`src/rtl/gnss_pkg.sv`:
```
// Shared types and default sizing for the GNSS front-end capture path.
package gnss_pkg;

    typedef struct packed {
        logic sign;
        logic mag;
    } fe_sample_t;

    localparam int DEFAULT_SAMPLES_PER_WORD = 8;
    localparam int DEFAULT_FIFO_DEPTH       = 16;

endpackage

```
`src/rtl/gnss_sync_fifo.sv`:
```
// Generic synchronous show-ahead FIFO with a level output; head is visible whenever head_valid is high.
module gnss_sync_fifo #(
    parameter int WIDTH = 16,
    parameter int DEPTH = 16
) (
    input  logic                     clk,
    input  logic                     rst,
    input  logic                     push,
    input  logic [WIDTH-1:0]         push_data,
    input  logic                     pop,
    output logic [WIDTH-1:0]         head_data,
    output logic                     head_valid,
    output logic                     full,
    output logic [$clog2(DEPTH):0]   level
);

    localparam int AW = $clog2(DEPTH);

    logic [AW:0]      wptr;
    logic [AW:0]      rptr;
    logic [WIDTH-1:0] mem [DEPTH];
    logic             rd_en;
    logic             wr_en;

    assign level      = wptr - rptr;
    assign full       = (level == (AW+1)'(DEPTH));
    assign head_valid = (level != '0);
    assign head_data  = head_valid ? mem[rptr[AW-1:0]] : '0;

    // A push into a full FIFO is only taken when the head leaves in the same cycle.
    assign rd_en = pop && head_valid;
    assign wr_en = push && (!full || rd_en);

    always_ff @(posedge clk or posedge rst) begin
        if (rst) begin
            wptr <= '0;
            rptr <= '0;
        end else begin
            if (wr_en) wptr <= wptr + (AW+1)'(1);
            if (rd_en) rptr <= rptr + (AW+1)'(1);
        end
    end

    always_ff @(posedge clk) begin
        if (wr_en) mem[wptr[AW-1:0]] <= push_data;
    end

endmodule

```
`src/rtl/gnss_fe_sample_capture.sv`:
```
// Synchronises the RF front-end sample stream into sys_clk, packs samples into words and buffers them.
// Defining GNSS_FE_OVF_COUNT_EN adds a saturating dropped-word counter on ovf_count.
module gnss_fe_sample_capture
    import gnss_pkg::*;
#(
    parameter int SAMPLES_PER_WORD = DEFAULT_SAMPLES_PER_WORD,
    parameter int FIFO_DEPTH       = DEFAULT_FIFO_DEPTH
) (
    input  logic                            sys_clk,
    input  logic                            rst,
    input  logic                            fe_clk,
    input  logic                            fe_sign,
    input  logic                            fe_mag,
    input  logic                            enable,
    input  logic                            clear_ovf,
    output logic [2*SAMPLES_PER_WORD-1:0]   word_data,
    output logic                            word_valid,
    input  logic                            word_ready,
    output logic [$clog2(FIFO_DEPTH):0]     fifo_level,
`ifdef GNSS_FE_OVF_COUNT_EN
    output logic                            overflow,
    output logic [15:0]                     ovf_count
`else
    output logic                            overflow
`endif
);

    localparam int WORD_W = 2 * SAMPLES_PER_WORD;
    localparam int IDX_W  = $clog2(SAMPLES_PER_WORD);

    logic clk_s1, clk_s2, clk_s3;
    logic sign_s1, sign_s2;
    logic mag_s1, mag_s2;

    // Data rides the same depth as fe_clk; it moved on the falling edge, so it is settled here.
    always_ff @(posedge sys_clk or posedge rst) begin
        if (rst) begin
            {clk_s1, clk_s2, clk_s3} <= '0;
            {sign_s1, sign_s2}       <= '0;
            {mag_s1, mag_s2}         <= '0;
        end else begin
            {clk_s1, clk_s2, clk_s3} <= {fe_clk, clk_s1, clk_s2};
            {sign_s1, sign_s2}       <= {fe_sign, sign_s1};
            {mag_s1, mag_s2}         <= {fe_mag, mag_s1};
        end
    end

    fe_sample_t             sample;
    logic                   capture;
    logic                   last;
    logic [IDX_W-1:0]       idx;
    logic [WORD_W-1:0]      pack_reg;
    logic [WORD_W-1:0]      pack_next;

    assign sample  = '{sign: sign_s2, mag: mag_s2};
    assign capture = enable && clk_s2 && !clk_s3;
    assign last    = (idx == IDX_W'(SAMPLES_PER_WORD - 1));

    always_comb begin
        pack_next = pack_reg;
        pack_next[2*idx +: 2] = sample;
    end

    always_ff @(posedge sys_clk or posedge rst) begin
        if (rst) begin
            idx      <= '0;
            pack_reg <= '0;
        end else if (!enable) begin
            idx <= '0;
        end else if (capture) begin
            pack_reg <= pack_next;
            idx      <= last ? '0 : idx + IDX_W'(1);
        end
    end

    logic push;
    logic pop;
    logic full;
    logic drop;

    assign push = capture && last;
    assign pop  = word_valid && word_ready;
    assign drop = push && full && !pop;

    gnss_sync_fifo #(
        .WIDTH (WORD_W),
        .DEPTH (FIFO_DEPTH)
    ) u_fifo (
        .clk        (sys_clk),
        .rst        (rst),
        .push       (push),
        .push_data  (pack_next),
        .pop        (pop),
        .head_data  (word_data),
        .head_valid (word_valid),
        .full       (full),
        .level      (fifo_level)
    );

    always_ff @(posedge sys_clk or posedge rst) begin
        if (rst)            overflow <= 1'b0;
        else if (drop)      overflow <= 1'b1;
        else if (clear_ovf) overflow <= 1'b0;
    end

`ifdef GNSS_FE_OVF_COUNT_EN
    // A drop coinciding with a clear restarts the count at one.
    always_ff @(posedge sys_clk or posedge rst) begin
        if (rst)
            ovf_count <= 16'd0;
        else if (clear_ovf)
            ovf_count <= drop ? 16'd1 : 16'd0;
        else if (drop && ovf_count != 16'hFFFF)
            ovf_count <= ovf_count + 16'd1;
    end
`endif

endmodule
```
`config.mk`:
```
export PLATFORM = asap7
export DESIGN_NAME = gnss_fe_sample_capture
export DESIGN_NICKNAME = d
export VERILOG_FILES = /design/src/rtl/gnss_pkg.sv /design/src/rtl/gnss_sync_fifo.sv /design/src/rtl/gnss_fe_sample_capture.sv
export SDC_FILE = /design/constraint.sdc
export NUM_CORES = 1
export LEC_CHECK = 0
export BUFFER_PORTS_ARGS = -buffer_cell BUFx3_ASAP7_75t_R
export CORE_UTILIZATION = 43
export CORNER = TC
export DETAILED_ROUTE_END_ITERATION = 8
export PLACE_DENSITY = 0.69
export SYNTH_ARGS = -nofsm -noshare
export SYNTH_HDL_FRONTEND = slang
export SYNTH_HIERARCHICAL = 1
export SYNTH_MINIMUM_KEEP_SIZE = 0
export SYNTH_SLANG_ARGS = --single-unit
```
`constraint.sdc`:
```
# times in ps, capacitances in fF
create_clock -name sys_clk -period 590 [get_ports sys_clk]
set_input_delay 59 -clock sys_clk [delete_from_list [all_inputs] [get_ports sys_clk]]
set_output_delay 59 -clock sys_clk [all_outputs]
set_load 3 [all_outputs]
```
### Word-level counts from Yosys, hierarchy flattened

Memory sizes are Yosys's and may differ from the RTL's.
Index checks and enable logic that the tools add are counted.

| word-level totals | value |
|---|---|
| input port bits | 8 |
| flip-flop bits (word level) | 37 |
| output and inout port bits | 23 |
| RAM bits | 256 |
| memories | 1 |

| operators by class | value |
|---|---|
| shift operators | 2 |
| add/sub/neg operators | 5 |
| reductions and logical operators | 15 |
| mux-type cells | 9 |
| equal/unequal tests | 3 |

Memories:

| name | words | width | read ports | clocked after Yosys merged registers in | wr ports | RTL line | RTL |
|---|---|---|---|---|---|---|---|
| u_fifo.mem | 16 | 16 | 1 | 0 | 1 | gnss_sync_fifo.sv:21 | `logic [WIDTH-1:0] mem [DEPTH];` |

Operators by type and width:

| kind | count |
|---|---|
| 4-bit negation with 34-bit output | 1 |
| 2-bit by 34-bit variable shift with 16-bit output (first input constant) | 1 |
| 2-bit by 34-bit indexed part select with 16-bit output | 1 |
| 16-bit bitwise mux | 1 |
| 16-bit two-way mux | 1 |
| 5-bit by 1-bit adder with 5-bit output (second input constant) | 2 |
| 3-bit two-way mux | 3 |
| 1-bit logical AND | 8 |
| 5-bit equality test (second input constant) | 1 |
| 5-bit nonzero test | 1 |
| 5-bit subtractor | 1 |
| 1-bit two-way mux | 4 |
| 3-bit by 1-bit adder with 3-bit output (second input constant) | 1 |
| 3-bit equality test (second input constant) | 1 |
| 1-bit zero test | 3 |
| 2-bit by 1-bit inequality test with 1-bit output (second input constant) | 1 |
| 2-bit AND reduction | 1 |
| 2-bit nonzero test | 1 |
| 1-bit logical OR | 1 |

### Longest topological paths before layout

Gate-level depths: netlist of the first run.

| depth | value |
|---|---|
| depth after elaboration | 8 |
| depth in mapped cells | 19 |
| gate-level depth less buffers | 13 |

### Modules after synthesis

The synthesis of the first run kept the hierarchy.

By module, submodules not included:

| module | cells each | area each (um2) | instances |
|---|---|---|---|
| gnss_sync_fifo | 1663 | 197.253 | 1 |
| gnss_fe_sample_capture | 153 | 21.637 | 1 |

### Worst setup path before layout of the first run

No wires, ideal clock.

| timing | value |
|---|---|
| path type | register -> register |
| from | register u_fifo.rptr[1] |
| to | memory u_fifo.mem[13][4] |
| path slack | -59.6 ps |
| library setup time | 18.8 ps |
| arrival | 630.8 ps |
| data required time | 571.2 ps |
| cell stages (with the launch flop) | 19 |
| cells stage by stage | DFFASRHQNx1 -> INVx2 -> BUFx3 -> BUFx2 -> BUFx2 -> FAx1 -> MAJx2 -> OA21x2 -> NOR2x1 -> OR4x1 -> BUFx2 -> NAND2x1 -> INVx1 -> OR5x1 -> OAI21x1 -> BUFx3 -> BUFx3 -> OR3x1 -> OA21x2 |

| between the ends | value |
|---|---|
| word-level cells in the longest chain between the ends | 8 |
| elaborated cells on any way between the ends | 10 |

RTL lines:

| element | RTL line | RTL |
|---|---|---|
| start, declared | gnss_sync_fifo.sv:20 | `logic [AW:0] rptr;` |
| start signal, assigned | gnss_sync_fifo.sv:40 | `if (rd_en) rptr <= rptr + (AW+1)'(1);` |
| 5-bit subtractor | gnss_sync_fifo.sv:25 | `assign level = wptr - rptr;` |
| named net fifo_level[4] | gnss_fe_sample_capture.sv:19 | `output logic [$clog2(FIFO_DEPTH):0] fifo_level,` |
| 5-bit nonzero test | gnss_sync_fifo.sv:27 | `assign head_valid = (level != '0);` |
| named net word_valid | gnss_fe_sample_capture.sv:17 | `output logic word_valid,` |
| 1-bit logical AND | gnss_fe_sample_capture.sv:82 | `assign pop = word_valid && word_ready;` |
| named net pop | gnss_fe_sample_capture.sv:77 | `logic pop;` |
| 1-bit logical AND | gnss_sync_fifo.sv:31 | `assign rd_en = pop && head_valid;` |
| 1-bit logical OR | gnss_sync_fifo.sv:32 | `assign wr_en = push && (!full \|\| rd_en);` |
| 1-bit logical AND | gnss_sync_fifo.sv:32 |  |
| 1-bit two-way mux | gnss_sync_fifo.sv:45 | `if (wr_en) mem[wptr[AW-1:0]] <= push_data;` |
| 1-bit two-way mux (implied by the code) | gnss_sync_fifo.sv:45 |  |
| end, declared | gnss_sync_fifo.sv:21 |  |

The timed path passes the listed nets, and every way through them passes these cells.

### Worst setup path after layout of the first run

| timing | value |
|---|---|
| from | register u_fifo.rptr[0] |
| to | memory u_fifo.mem[1][10] |

| between the ends | value |
|---|---|
| word-level cells in the longest chain between the ends | 8 |
| elaborated cells on any way between the ends | 10 |

RTL lines:

| element | RTL line |
|---|---|
| 5-bit subtractor | gnss_sync_fifo.sv:25 |
| 5-bit nonzero test | gnss_sync_fifo.sv:27 |
| 1-bit logical AND | gnss_fe_sample_capture.sv:82 |
| named net pop | gnss_fe_sample_capture.sv:77 |
| 1-bit logical AND | gnss_sync_fifo.sv:31 |
| 1-bit logical OR | gnss_sync_fifo.sv:32 |
| 1-bit logical AND | gnss_sync_fifo.sv:32 |
| 1-bit two-way mux | gnss_sync_fifo.sv:45 |
| 1-bit two-way mux (implied by the code) | gnss_sync_fifo.sv:45 |

The timed path passes the listed nets, and every way through them passes these cells.

==> reports/metrics.cfg, run 1 <==
[status]
status=finished, violations left
violations=negative setup slack

[worst_setup_path]
start_kind=flip-flop
crit_buf_inv=3
cp_top_family=simple AND/OR/NAND/NOR gates
crit_type=flip-flop to flip-flop
required_ps=669
end_kind=flip-flop
path_max_fanout=51
slowest_delay_ps=67
slowest_stage=NOR2x2
crit_arrival_ps=671
path_cells=INVx2 -> AND2x2 -> FAx1 -> MAJx2 -> OA21x2 -> NOR2x2 -> OR4x1 -> NAND2x2 -> INVx2 -> OR5x1 -> OAI21x1 -> BUFx10 -> NOR2x2 -> OA21x2

[flow_run]
cap_violations=0

[sta]
finalCritPeriodShare_pct=100
finClkSkew_ps=8.09
rsz0062_at_grt=true
drv_slew=0
fmax_mhz=1690
setup_ws_ps=-2.42
hold_violations=0
min_period_ps=592
finalSetupViolations=13
worst_slew_pin_slew_ps=203
slew_headroom_pct=36.5

[layout]
diodes=0
multiInputGateArea_um2=104
layout_commonest_cell=INVx1
final_nets=1800
drive_above_1_share_pct=29.5
final_cell_mix=INVx1 (277), DFFHQNx1 (256), OA21x2 (231)
n_fill_cell=2481
area_growth_pct=3.14
register_area_um2=88.7
final_area_um2=226
largest_reg_flops=256
layout.cells.non_filler=1967

[power_and_ir_drop]
peakVddDrop_mv=1.99
p_leak_nw=244
p_per_area_nw_per_um2=4620

[logic_synthesis]
avgSynthCellArea_um2=0.121
synth_top_area_cell=DFFHQNx1
synth.top_cell.area_share_pct=34.1
synth_top_flop_cell=DFFHQNx1
synth_area_leaders=DFFHQNx1 (34%), OA21x2 (11%), AO21x1 (7.4%)
synthArstFlopShare_pct=12.6
ys_types=35
ys_warn_count=33
synth-seq-cells=293
ys_seq_area_share_pct=40.5
netlist_area_um2=219
netlist_instances=1816

[die]
rows=83
die_area_um2=603
core_um2=505
die_x_um=24.6
die_h_um=24.6
start_util_pct=43.4
io_pins=31

[placement]
portBuffers=30
hpwl_um=3050
routabilityCongestion=0.565
postPlaceCellArea_um2=218
placed_cells=1924

[drt]
wire_per_inst_um=2.55
vias=15516
wirelength_um=5010
routed_via_density=7.89
postRouteAntennaNets=0
drt_iter0_drc=325
drc=0
dr.pass1.iters=5

[cts]
cts_sinks=293
cts-root-buf=BUFx8
cts_tree=built
htree_levels=1
clock_path_buffers=3
clk_pin_slew_ps=19
clock_latency_ps=88
numCtsBuffers=17

[grt]
grt_max_degree=124
grtUsageTotal_pct=9.66
grt_pass1_vias=13462
globalRoute.totalOverflow=0
grt_pass1_wl_um=7510

[worst_hold_path]
worstHoldPathType=input port to asynchronous set/reset pin

## timing repair
item / in CTS / in global routing
endpoints found under the hold margin: 18 / 0
hold buffers: 12 / 0
resized for setup: 2 / 8
setup buffers: 0 / 2
endpoints found under the setup margin: 8 / 169
pin swaps: 0 / 1
## worst paths after layout
path                           startpoint           endpoint  slack, ps  depth (start not counted)
hold / removal                        rst     u_fifo/wptr[0]          5                          3
hold reg to reg                    clk_s1             clk_s2         46                          1
max in group asynchronous             rst             mag_s2        532                          4
min in group sys_clk               enable             idx[0]          8                          3
setup reg to reg           u_fifo/rptr[0]  u_fifo/mem[1][10]         -2                         14
setup / recovery           u_fifo/rptr[0]  u_fifo/mem[1][10]         -2                         14
## stage by stage
step                util [%]  worst slack [ps]  TNS [ps]  total power [mW]  hold slack (ps)
finish                  44.7             -2.42     -17.1              1.04             5.37
global route            44.7             -15.0      -313              1.06             2.85
CTS                     44.6              8.24         0              1.05             2.18
detailed placement      43.1              9.98         0             0.633             47.0
global placement        43.1              12.1         0             0.633             46.8
floorplan                  -             0.385         0             0.627             46.6
## synthesized netlist by cell type (2+ instances only)
cell type and number:
XNOR2x1 2, BUFx3 32, XOR2x2 2, BUFx6f 7, AOI21x1 30, NOR2x1 20, NAND2x2 4, AND3x1 143
OA211x2 58, OA21x2 231, AND2x2 48, BUFx2 105, TIEHIx1 2, DFFHQNx1 256, BUFx4f 5, AO21x2 50
NAND2x1 134, BUFx12f 6, OR4x1 3, INVx2 6, XNOR2x2 10, AO221x1 16, INVx1 279, OAI21x1 2
DFFASRHQNx1 37, OR3x1 133, OR2x2 3, AO21x1 185
## layer usage
layer | track usage [%] | vias up | wire length [µm]
M7 | 0 | - | 0
M6 | 0 | 0 | 0
M5 | 1.27 | 0 | 63
M4 | 1.47 | 41 | 486
M3 | 20.4 | 1021 | 2500
M2 | 23.6 | 8578 | 1970
M1 | - | 5876 | -
## area by class of cell
cell class | instances | area share (%)
Timing Repair Buffer | 76 | 3.14
Clock buffer | 26 | 2.77
Inverter | 285 | 5.58
Clock inverter | 3 | 0.123
Sequential cell | 293 | 39.3
Tap cell | 166 | 2.14
Tie cell | 37 | 0.717
Multi-Input combinational cell | 1081 | 46.2
## report_power, final
| part | switching [mW] | internal [mW] | total (mW) |
|---|---|---|---|
| Clock | 0.209 | 0.220 | 0.430 |
| Combinational | 0.0253 | 0.00964 | 0.0351 |
| Sequential | 0.00331 | 0.576 | 0.579 |
| Total | 0.238 | 0.806 | 1.04 |
## worst min-delay path: stages
cell and delay, ps:
BUFx2 15, BUFx3 17, INVx1 37
## kinds of logic (layout without fill, tap and decap cells)
logic type	Yosys count	count (layout)	synth area share [%]
compound gates	574	574	26.5
flops	293	293	40.5
xor+xnor	14	14	1.04
simple gates	491	491	19.8
other cells	2	37	0.0400
fa+ha+maj	2	2	0.153
buf+inv	440	390	12.0
Power figures use the tool's default switching activity.
==> run 2, diff against run 1 <==
==> constraint.sdc (replaced) <==
# times in ps, capacitances in fF
create_clock -name sys_clk -period 590 [get_ports sys_clk]
set_input_delay 29.5 -clock sys_clk [delete_from_list [all_inputs] [get_ports sys_clk]]
set_output_delay 29.5 -clock sys_clk [all_outputs]
set_load 3 [all_outputs]
==> run 2 against run 1 <==
Effect of this change: the run still ends with negative setup slack unresolved; first-iteration DRC count is 3.7% higher; utilization up 0.18 points; hold slack improved by 3.5 ps; maximum frequency up 0.23%; combinational power increased by 4%; setup slack improved by 1.4 ps; clock-buffer cell count did not move; clock skew shrank 0.30 ps; flip-flop and latch count did not move; sequential power barely moved; critical path depth down 1.
==> reports/metrics.cfg, run 2 (same netlist as run 1, synthesis figures left out) <==
[status]
status=finished, violations left  ; unchanged
violations=negative setup slack  ; unchanged

[sta]
min_period_ps=591  ; was 592 ps
finalCritPeriodShare_pct=100  ; about the same
final.setup.tns_ps=-1.25  ; was -17.1 ps
fmax_mhz=1690  ; about the same
finClkSkew_ps=7.80  ; was 8.09 ps
finalSetupViolations=2  ; was 13
rsz0062_at_grt=true  ; unchanged
slew_headroom_pct=34.2  ; was 36.5%
drv_slew=0  ; unchanged
worst_slew_pin_slew_ps=211  ; was 203 ps
setup_ws_ps=-1.05  ; was -2.42 ps
hold_violations=0  ; unchanged
hold_slack_ps=8.88  ; was 5.37 ps

[worst_setup_path]
slowest_delay_ps=81  ; was 67 ps
required_ps=662  ; was 669 ps
crit_arrival_ps=663  ; was 671 ps
slowest_stage=NAND2x1  ; was NOR2x2
end_kind=flip-flop  ; unchanged
start_kind=flip-flop  ; unchanged
path_cells=INVx2 -> AND2x2 -> FAx1 -> MAJx2 -> OA21x2 -> NOR2x2 -> OR4x1 -> NAND2x2 -> INVx2 -> OR5x1 -> OA21x2 -> NAND2x1 -> AO21x2  ; was INVx2 -> AND2x2 -> FAx1 -> MAJx2 -> OA21x2 -> NOR2x2 -> OR4x1 -> NAND2x2 -> INVx2 -> OR5x1 -> OAI21x1 -> BUFx10 -> NOR2x2 -> OA21x2
path_max_fanout=20  ; was 51
crit_type=flip-flop to flip-flop  ; unchanged

[drt]
wire_per_inst_um=2.54  ; was 2.55 µm
dr_wl_m4_um=469  ; was 486 µm
wl_m3_um=2530  ; was 2500 µm
drt_iter0_drc=337  ; was 325
dr.pass1.iters=6  ; was 5
vias=15473  ; was 15516
postRouteAntennaNets=0  ; unchanged
routed_via_density=7.81  ; was 7.89
wirelength_um=5030  ; was 5010 µm
drc=0  ; unchanged
wl_m2_um=1980  ; was 1970 µm

[worst_hold_path]
worstHoldPathType=input port to flip-flop  ; was input port to asynchronous set/reset pin

[placement]
portBuffers=30  ; unchanged
dp_slack_ps=9.98  ; unchanged
hpwl_um=3050  ; unchanged
placed_cells=1924  ; unchanged
routabilityCongestion=0.565  ; unchanged
postPlaceCellArea_um2=218  ; unchanged

[cts]
clock_latency_ps=88  ; about the same
cts-root-buf=BUFx8  ; unchanged
clk_pin_slew_ps=18  ; was 19 ps
cts_sinks=293  ; unchanged
numCtsBuffers=17  ; unchanged
htree_levels=1  ; unchanged
clock_path_buffers=3  ; unchanged
cts_tree=built  ; unchanged

[die]
start_util_pct=43.4  ; unchanged
die_area_um2=603  ; unchanged
io_pins=31  ; unchanged
die_x_um=24.6  ; unchanged
die_h_um=24.6  ; unchanged
core_um2=505  ; unchanged
rows=83  ; unchanged

[layout]
drive_above_1_share_pct=30.0  ; was 29.5%
largest_reg_flops=256  ; unchanged
diodes=0  ; unchanged
utilization_pct=44.9  ; was 44.7%
final_nets=1814  ; was 1800
n_fill_cell=2482  ; was 2481
area_growth_pct=3.56  ; was 3.14%
final_area_um2=227  ; was 226 µm²
layout_commonest_cell=INVx1  ; unchanged
final_cell_mix=INVx1 (277), DFFHQNx1 (256), OA21x2 (231)  ; unchanged
layout.cells.non_filler=1981  ; was 1967

[power_and_ir_drop]
power_mw=1.05  ; was 1.04 mW
p_leak_nw=244  ; about the same
peakVddDrop_mv=1.99  ; about the same
p_per_area_nw_per_um2=4610  ; was 4620 nW/µm²

[flow_run]
cap_violations=0  ; unchanged

[grt]
grt_pass1_vias=13542  ; was 13462
grt_max_degree=124  ; unchanged
grt_pass1_wl_um=7540  ; was 7510 µm
globalRoute.totalOverflow=0  ; unchanged
grtUsageTotal_pct=9.69  ; was 9.66%

## run 2: cell count changes in the layout (fill, tap and decap cells not counted), sizes merged
cell,before,now
BUF,102,116
## run 2: worst max-delay path: cells and delay by family, from the launching register on
kind	cells	cell delay [ps]
compound gates	3	133
fa+ha+maj	2	80
buf+inv	2	28
flops	1	67
simple gates	6	250
## run 2: final timing paths
kind                            slack (ps)  cells after the start          endpoint      startpoint
worst max-delay path                    -1                     13  u_fifo/mem[4][8]  u_fifo/rptr[0]
min in group asynchronous               17                      6    u_fifo/wptr[0]             rst
max in group asynchronous              528                      6            mag_s2             rst
worst min register to register          46                      1            clk_s2          clk_s1
worst max register to register          -1                     13  u_fifo/mem[4][8]  u_fifo/rptr[0]
worst min-delay path                     9                      5            clk_s1          fe_clk
## run 2: metal layers
| metal | GRT usage (%) | part of all wire (%) | up-vias |
|---|---|---|---|
| M1 | - | - | 5904 |
| M2 | 23.5 | 39 | 8607 |
| M3 | 20.6 | 50 | 927 |
| M4 | 1.60 | 9.3 | 35 |
| M5 | 1.16 | 1.0 | 0 |
| M6 | 0 | 0 | 0 |
| M7 | 0 | 0 | - |
## run 2: cell type report
cell class / instances / area, µm² / share of cell area [%]
Clock buffer: 26 / 6.25 / 2.76
Clock inverter: 3 / 0.277 / 0.122
Inverter: 285 / 12.6 / 5.56
Multi-Input combinational cell: 1081 / 104 / 46.1
Sequential cell: 293 / 88.7 / 39.1
Tap cell: 166 / 4.84 / 2.14
Tie cell: 37 / 1.62 / 0.714
Timing Repair Buffer: 90 / 8.02 / 3.54
## run 2: repair_timing
action | CTS | global route
setup buffers | 0 | 2
endpoints found under the setup margin | 0 | 163
endpoints found under the hold margin | 45 | 0
gates resized for setup | 0 | 8
hold buffers | 26 | 0
## run 2: power by group
group          total, mW  switching [mW]  leakage (nW)  internal, mW
logic             0.0364          0.0255           172        0.0107
clock network      0.430           0.209          9.81         0.220
registers          0.579         0.00333          62.7         0.576
==> run 3, diff against run 2 <==
--- a/config.mk
+++ b/config.mk
@@ -6,6 +6,7 @@
 export NUM_CORES = 1
 export LEC_CHECK = 0
 export BUFFER_PORTS_ARGS = -buffer_cell BUFx3_ASAP7_75t_R
+export CORE_ASPECT_RATIO = 0.8
 export CORE_UTILIZATION = 43
 export CORNER = TC
 export DETAILED_ROUTE_END_ITERATION = 8
==> run 3 against run 2 <==
Effect of this change: the run still ends with negative setup slack unresolved; cell count is 1.8% higher; clock skew rose by 2.8 ps; global-route usage is 0.26 points higher; sequential power barely moved.
==> reports/metrics.cfg, run 3 (same netlist as run 1, synthesis figures left out) <==
[die]
io_pins=31  ; unchanged
core_um2=503  ; was 505 µm²
die_area_um2=604  ; was 603 µm²
die_x_um=27.2  ; was 24.6 µm
rows=74  ; was 83
start_util_pct=43.5  ; was 43.4%
die_h_um=22.2  ; was 24.6 µm

[worst_setup_path]
r2r_end=u_fifo/mem[9][10]  ; was u_fifo/mem[4][8]
crit_buf_inv=5  ; was 2
crit_start=u_fifo/rptr[0]  ; unchanged
path_max_fanout=90  ; was 20
crit_path_frequent_cell=AO21x1
start_kind=flip-flop  ; unchanged
r2r-start=u_fifo/rptr[0]  ; unchanged
rr_worst_depth=13  ; unchanged
end_kind=primary output  ; was flip-flop
slowest_delay_ps=72  ; was 81 ps
crit_arrival_ps=568  ; was 663 ps
r2r_slack_ps=1  ; was -1 ps
crit_type=flip-flop to primary output  ; was flip-flop to flip-flop
required_ps=561  ; was 662 ps
slowest_stage=DFFASRHQNx1  ; was NAND2x1
path_cells=BUFx10 -> BUFx12f -> BUFx24 -> BUFx16f -> AND2x2 -> AO21x1 -> AO21x1 -> AOI21x1 -> AO21x1 -> OA211x2 -> BUFx3  ; was INVx2 -> AND2x2 -> FAx1 -> MAJx2 -> OA21x2 -> NOR2x2 -> OR4x1 -> NAND2x2 -> INVx2 -> OR5x1 -> OA21x2 -> NAND2x1 -> AO21x2
cp_top_family=buffers and inverters  ; was simple AND/OR/NAND/NOR gates

[layout]
layout_commonest_cell=INVx1  ; unchanged
final_nets=1829  ; was 1814
largest_reg_flops=256  ; unchanged
final_area_um2=231  ; was 227 µm²
final_cell_mix=INVx1 (277), DFFHQNx1 (256), OA21x2 (231)  ; unchanged
diodes=0  ; unchanged
utilization_pct=46.0  ; was 44.9%
drive_above_1_share_pct=30.7  ; was 30.0%
layout.cells.non_filler=2017  ; was 1981
area_growth_pct=5.55  ; was 3.56%

[cts]
htree_levels=1  ; unchanged
clk_pin_slew_ps=18  ; about the same
clock_latency_ps=90  ; was 88 ps
cts-root-buf=BUFx8  ; unchanged
numCtsBuffers=17  ; unchanged
clock_path_buffers=3  ; unchanged
cts_setup_buffers=0  ; unchanged
cts_sinks=293  ; unchanged
cts_tree=built  ; unchanged

[sta]
drv_slew=0  ; unchanged
finalSetupViolations=6  ; was 2
setup_ws_ps=-7.54  ; was -1.05 ps
finClkSkew_ps=10.6  ; was 7.80 ps
fmax_mhz=1670  ; was 1690 MHz
hold_violations=0  ; unchanged
rsz0062_at_grt=true  ; unchanged
worst_slew_pin_slew_ps=225  ; was 211 ps
hold_slack_ps=6.06  ; was 8.88 ps
slew_headroom_pct=29.6  ; was 34.2%
finalCritPeriodShare_pct=101  ; was 100%
final.setup.tns_ps=-25.5  ; was -1.25 ps
min_period_ps=598  ; was 591 ps

[drt]
wirelength_um=5190  ; was 5030 µm
vias=15813  ; was 15473
wire_per_inst_um=2.57  ; was 2.54 µm
drc=0  ; unchanged
dr.pass1.iters=4  ; was 6
drt_iter0_drc=414  ; was 337
postRouteAntennaNets=0  ; unchanged
routed_via_density=7.84  ; was 7.81

[worst_hold_path]
worstHoldPathType=input port to flip-flop  ; unchanged
hold_end=clk_s1  ; unchanged
holdPathStages=5  ; unchanged
hp-start=fe_clk  ; unchanged

[placement]
portBuffers=30  ; unchanged
hpwl_um=3150  ; was 3050 µm
placed_cells=1953  ; was 1924
routabilityCongestion=0.589  ; was 0.565
postPlaceCellArea_um2=219  ; was 218 µm²
dp_slack_ps=20.8  ; was 9.98 ps

[power_and_ir_drop]
peakVddDrop_mv=2.43  ; was 1.99 mV
p_leak_nw=256  ; was 244 nW
p_per_area_nw_per_um2=4600  ; was 4610 nW/µm²
power_mw=1.06  ; was 1.05 mW

[grt]
grt_pass1_vias=13863  ; was 13542
m4_usage_pct=2.92  ; was 1.60%
grt_max_degree=184  ; was 124
grtUsageTotal_pct=9.96  ; was 9.69%
globalRoute.totalOverflow=0  ; unchanged
grt_pass1_wl_um=7660  ; was 7540 µm
grt_util_m3_pct=18.8  ; was 20.6%
use_m2_pct=25.7  ; was 23.5%
grt-busiest-layer=M2  ; unchanged

[status]
violations=negative setup slack  ; unchanged
status=finished, violations left  ; unchanged

[flow_run]
cap_violations=0  ; unchanged

run 3: cell count changes in the layout (fill, tap and decap cells not counted), moves of 3 or more:
| cell | before | now |
|---|---|---|
| BUFx4f | 5 | 2 |
| BUFx10 | 3 | 7 |
| BUFx3 | 58 | 61 |
| BUFx6f | 3 | 7 |
| BUFx12f | 0 | 3 |
| BUFx16f | 14 | 17 |
| AO21x1 | 185 | 182 |
| AO21x2 | 50 | 53 |
run 3: per-layer routing:
metal / share of wire, % / wire [µm]
M2: 41 / 2120
M3: 45 / 2320
M4: 13 / 672
M5: 1.6 / 85
M6: 0 / 0
M7: 0 / 0
run 3: layout make-up:
cell class / count / area (µm²)
clock buffer: 28 / 6.62
clock inverter: 2 / 0.365
fill: 2400 / 272
inverter: 285 / 12.6
multi-input combinational: 1081 / 104
sequential: 293 / 88.7
tap: 186 / 5.42
tie: 37 / 1.62
timing repair buffer: 105 / 11.4
run 3: worst max path at each step:
stage	end	slack, ps	cells past startpoint
global placement	u_fifo/mem[9][13]	26	13
detailed placement	u_fifo/mem[9][11]	21	13
CTS	word_data[11]	14	9
finish	word_data[2]	-8	11
global route	word_data[2]	-34	11
floorplan	u_fifo/mem[13][4]	0.4	18
run 3: repair_timing:
| action | 4_1_cts | 5_1_grt |
|---|---|---|
| endpoints found under the hold margin | 45 | 0 |
| gates resized for setup | 0 | 22 |
| endpoints found under the setup margin | 0 | 53 |
| hold buffers | 26 | 0 |
run 3: worst reg2reg max path: stages (launching register included):
cell         delay [ps]
DFFASRHQNx1          70
INVx2                14
AND2x2               24
FAx1                 40
MAJx2                42
OA21x2               28
NOR2x2               14
OR4x1                48
NAND2x2              19
INVx2                14
OR5x1                68
OAI21x1              57
NOR2x1               89
OA21x2               53
run 3: where the power goes:
group,internal [mW],switching [mW],leakage [nW]
logic,0.0108,0.0255,182
registers,0.576,0.00335,62.7
clock network,0.235,0.212,10.6
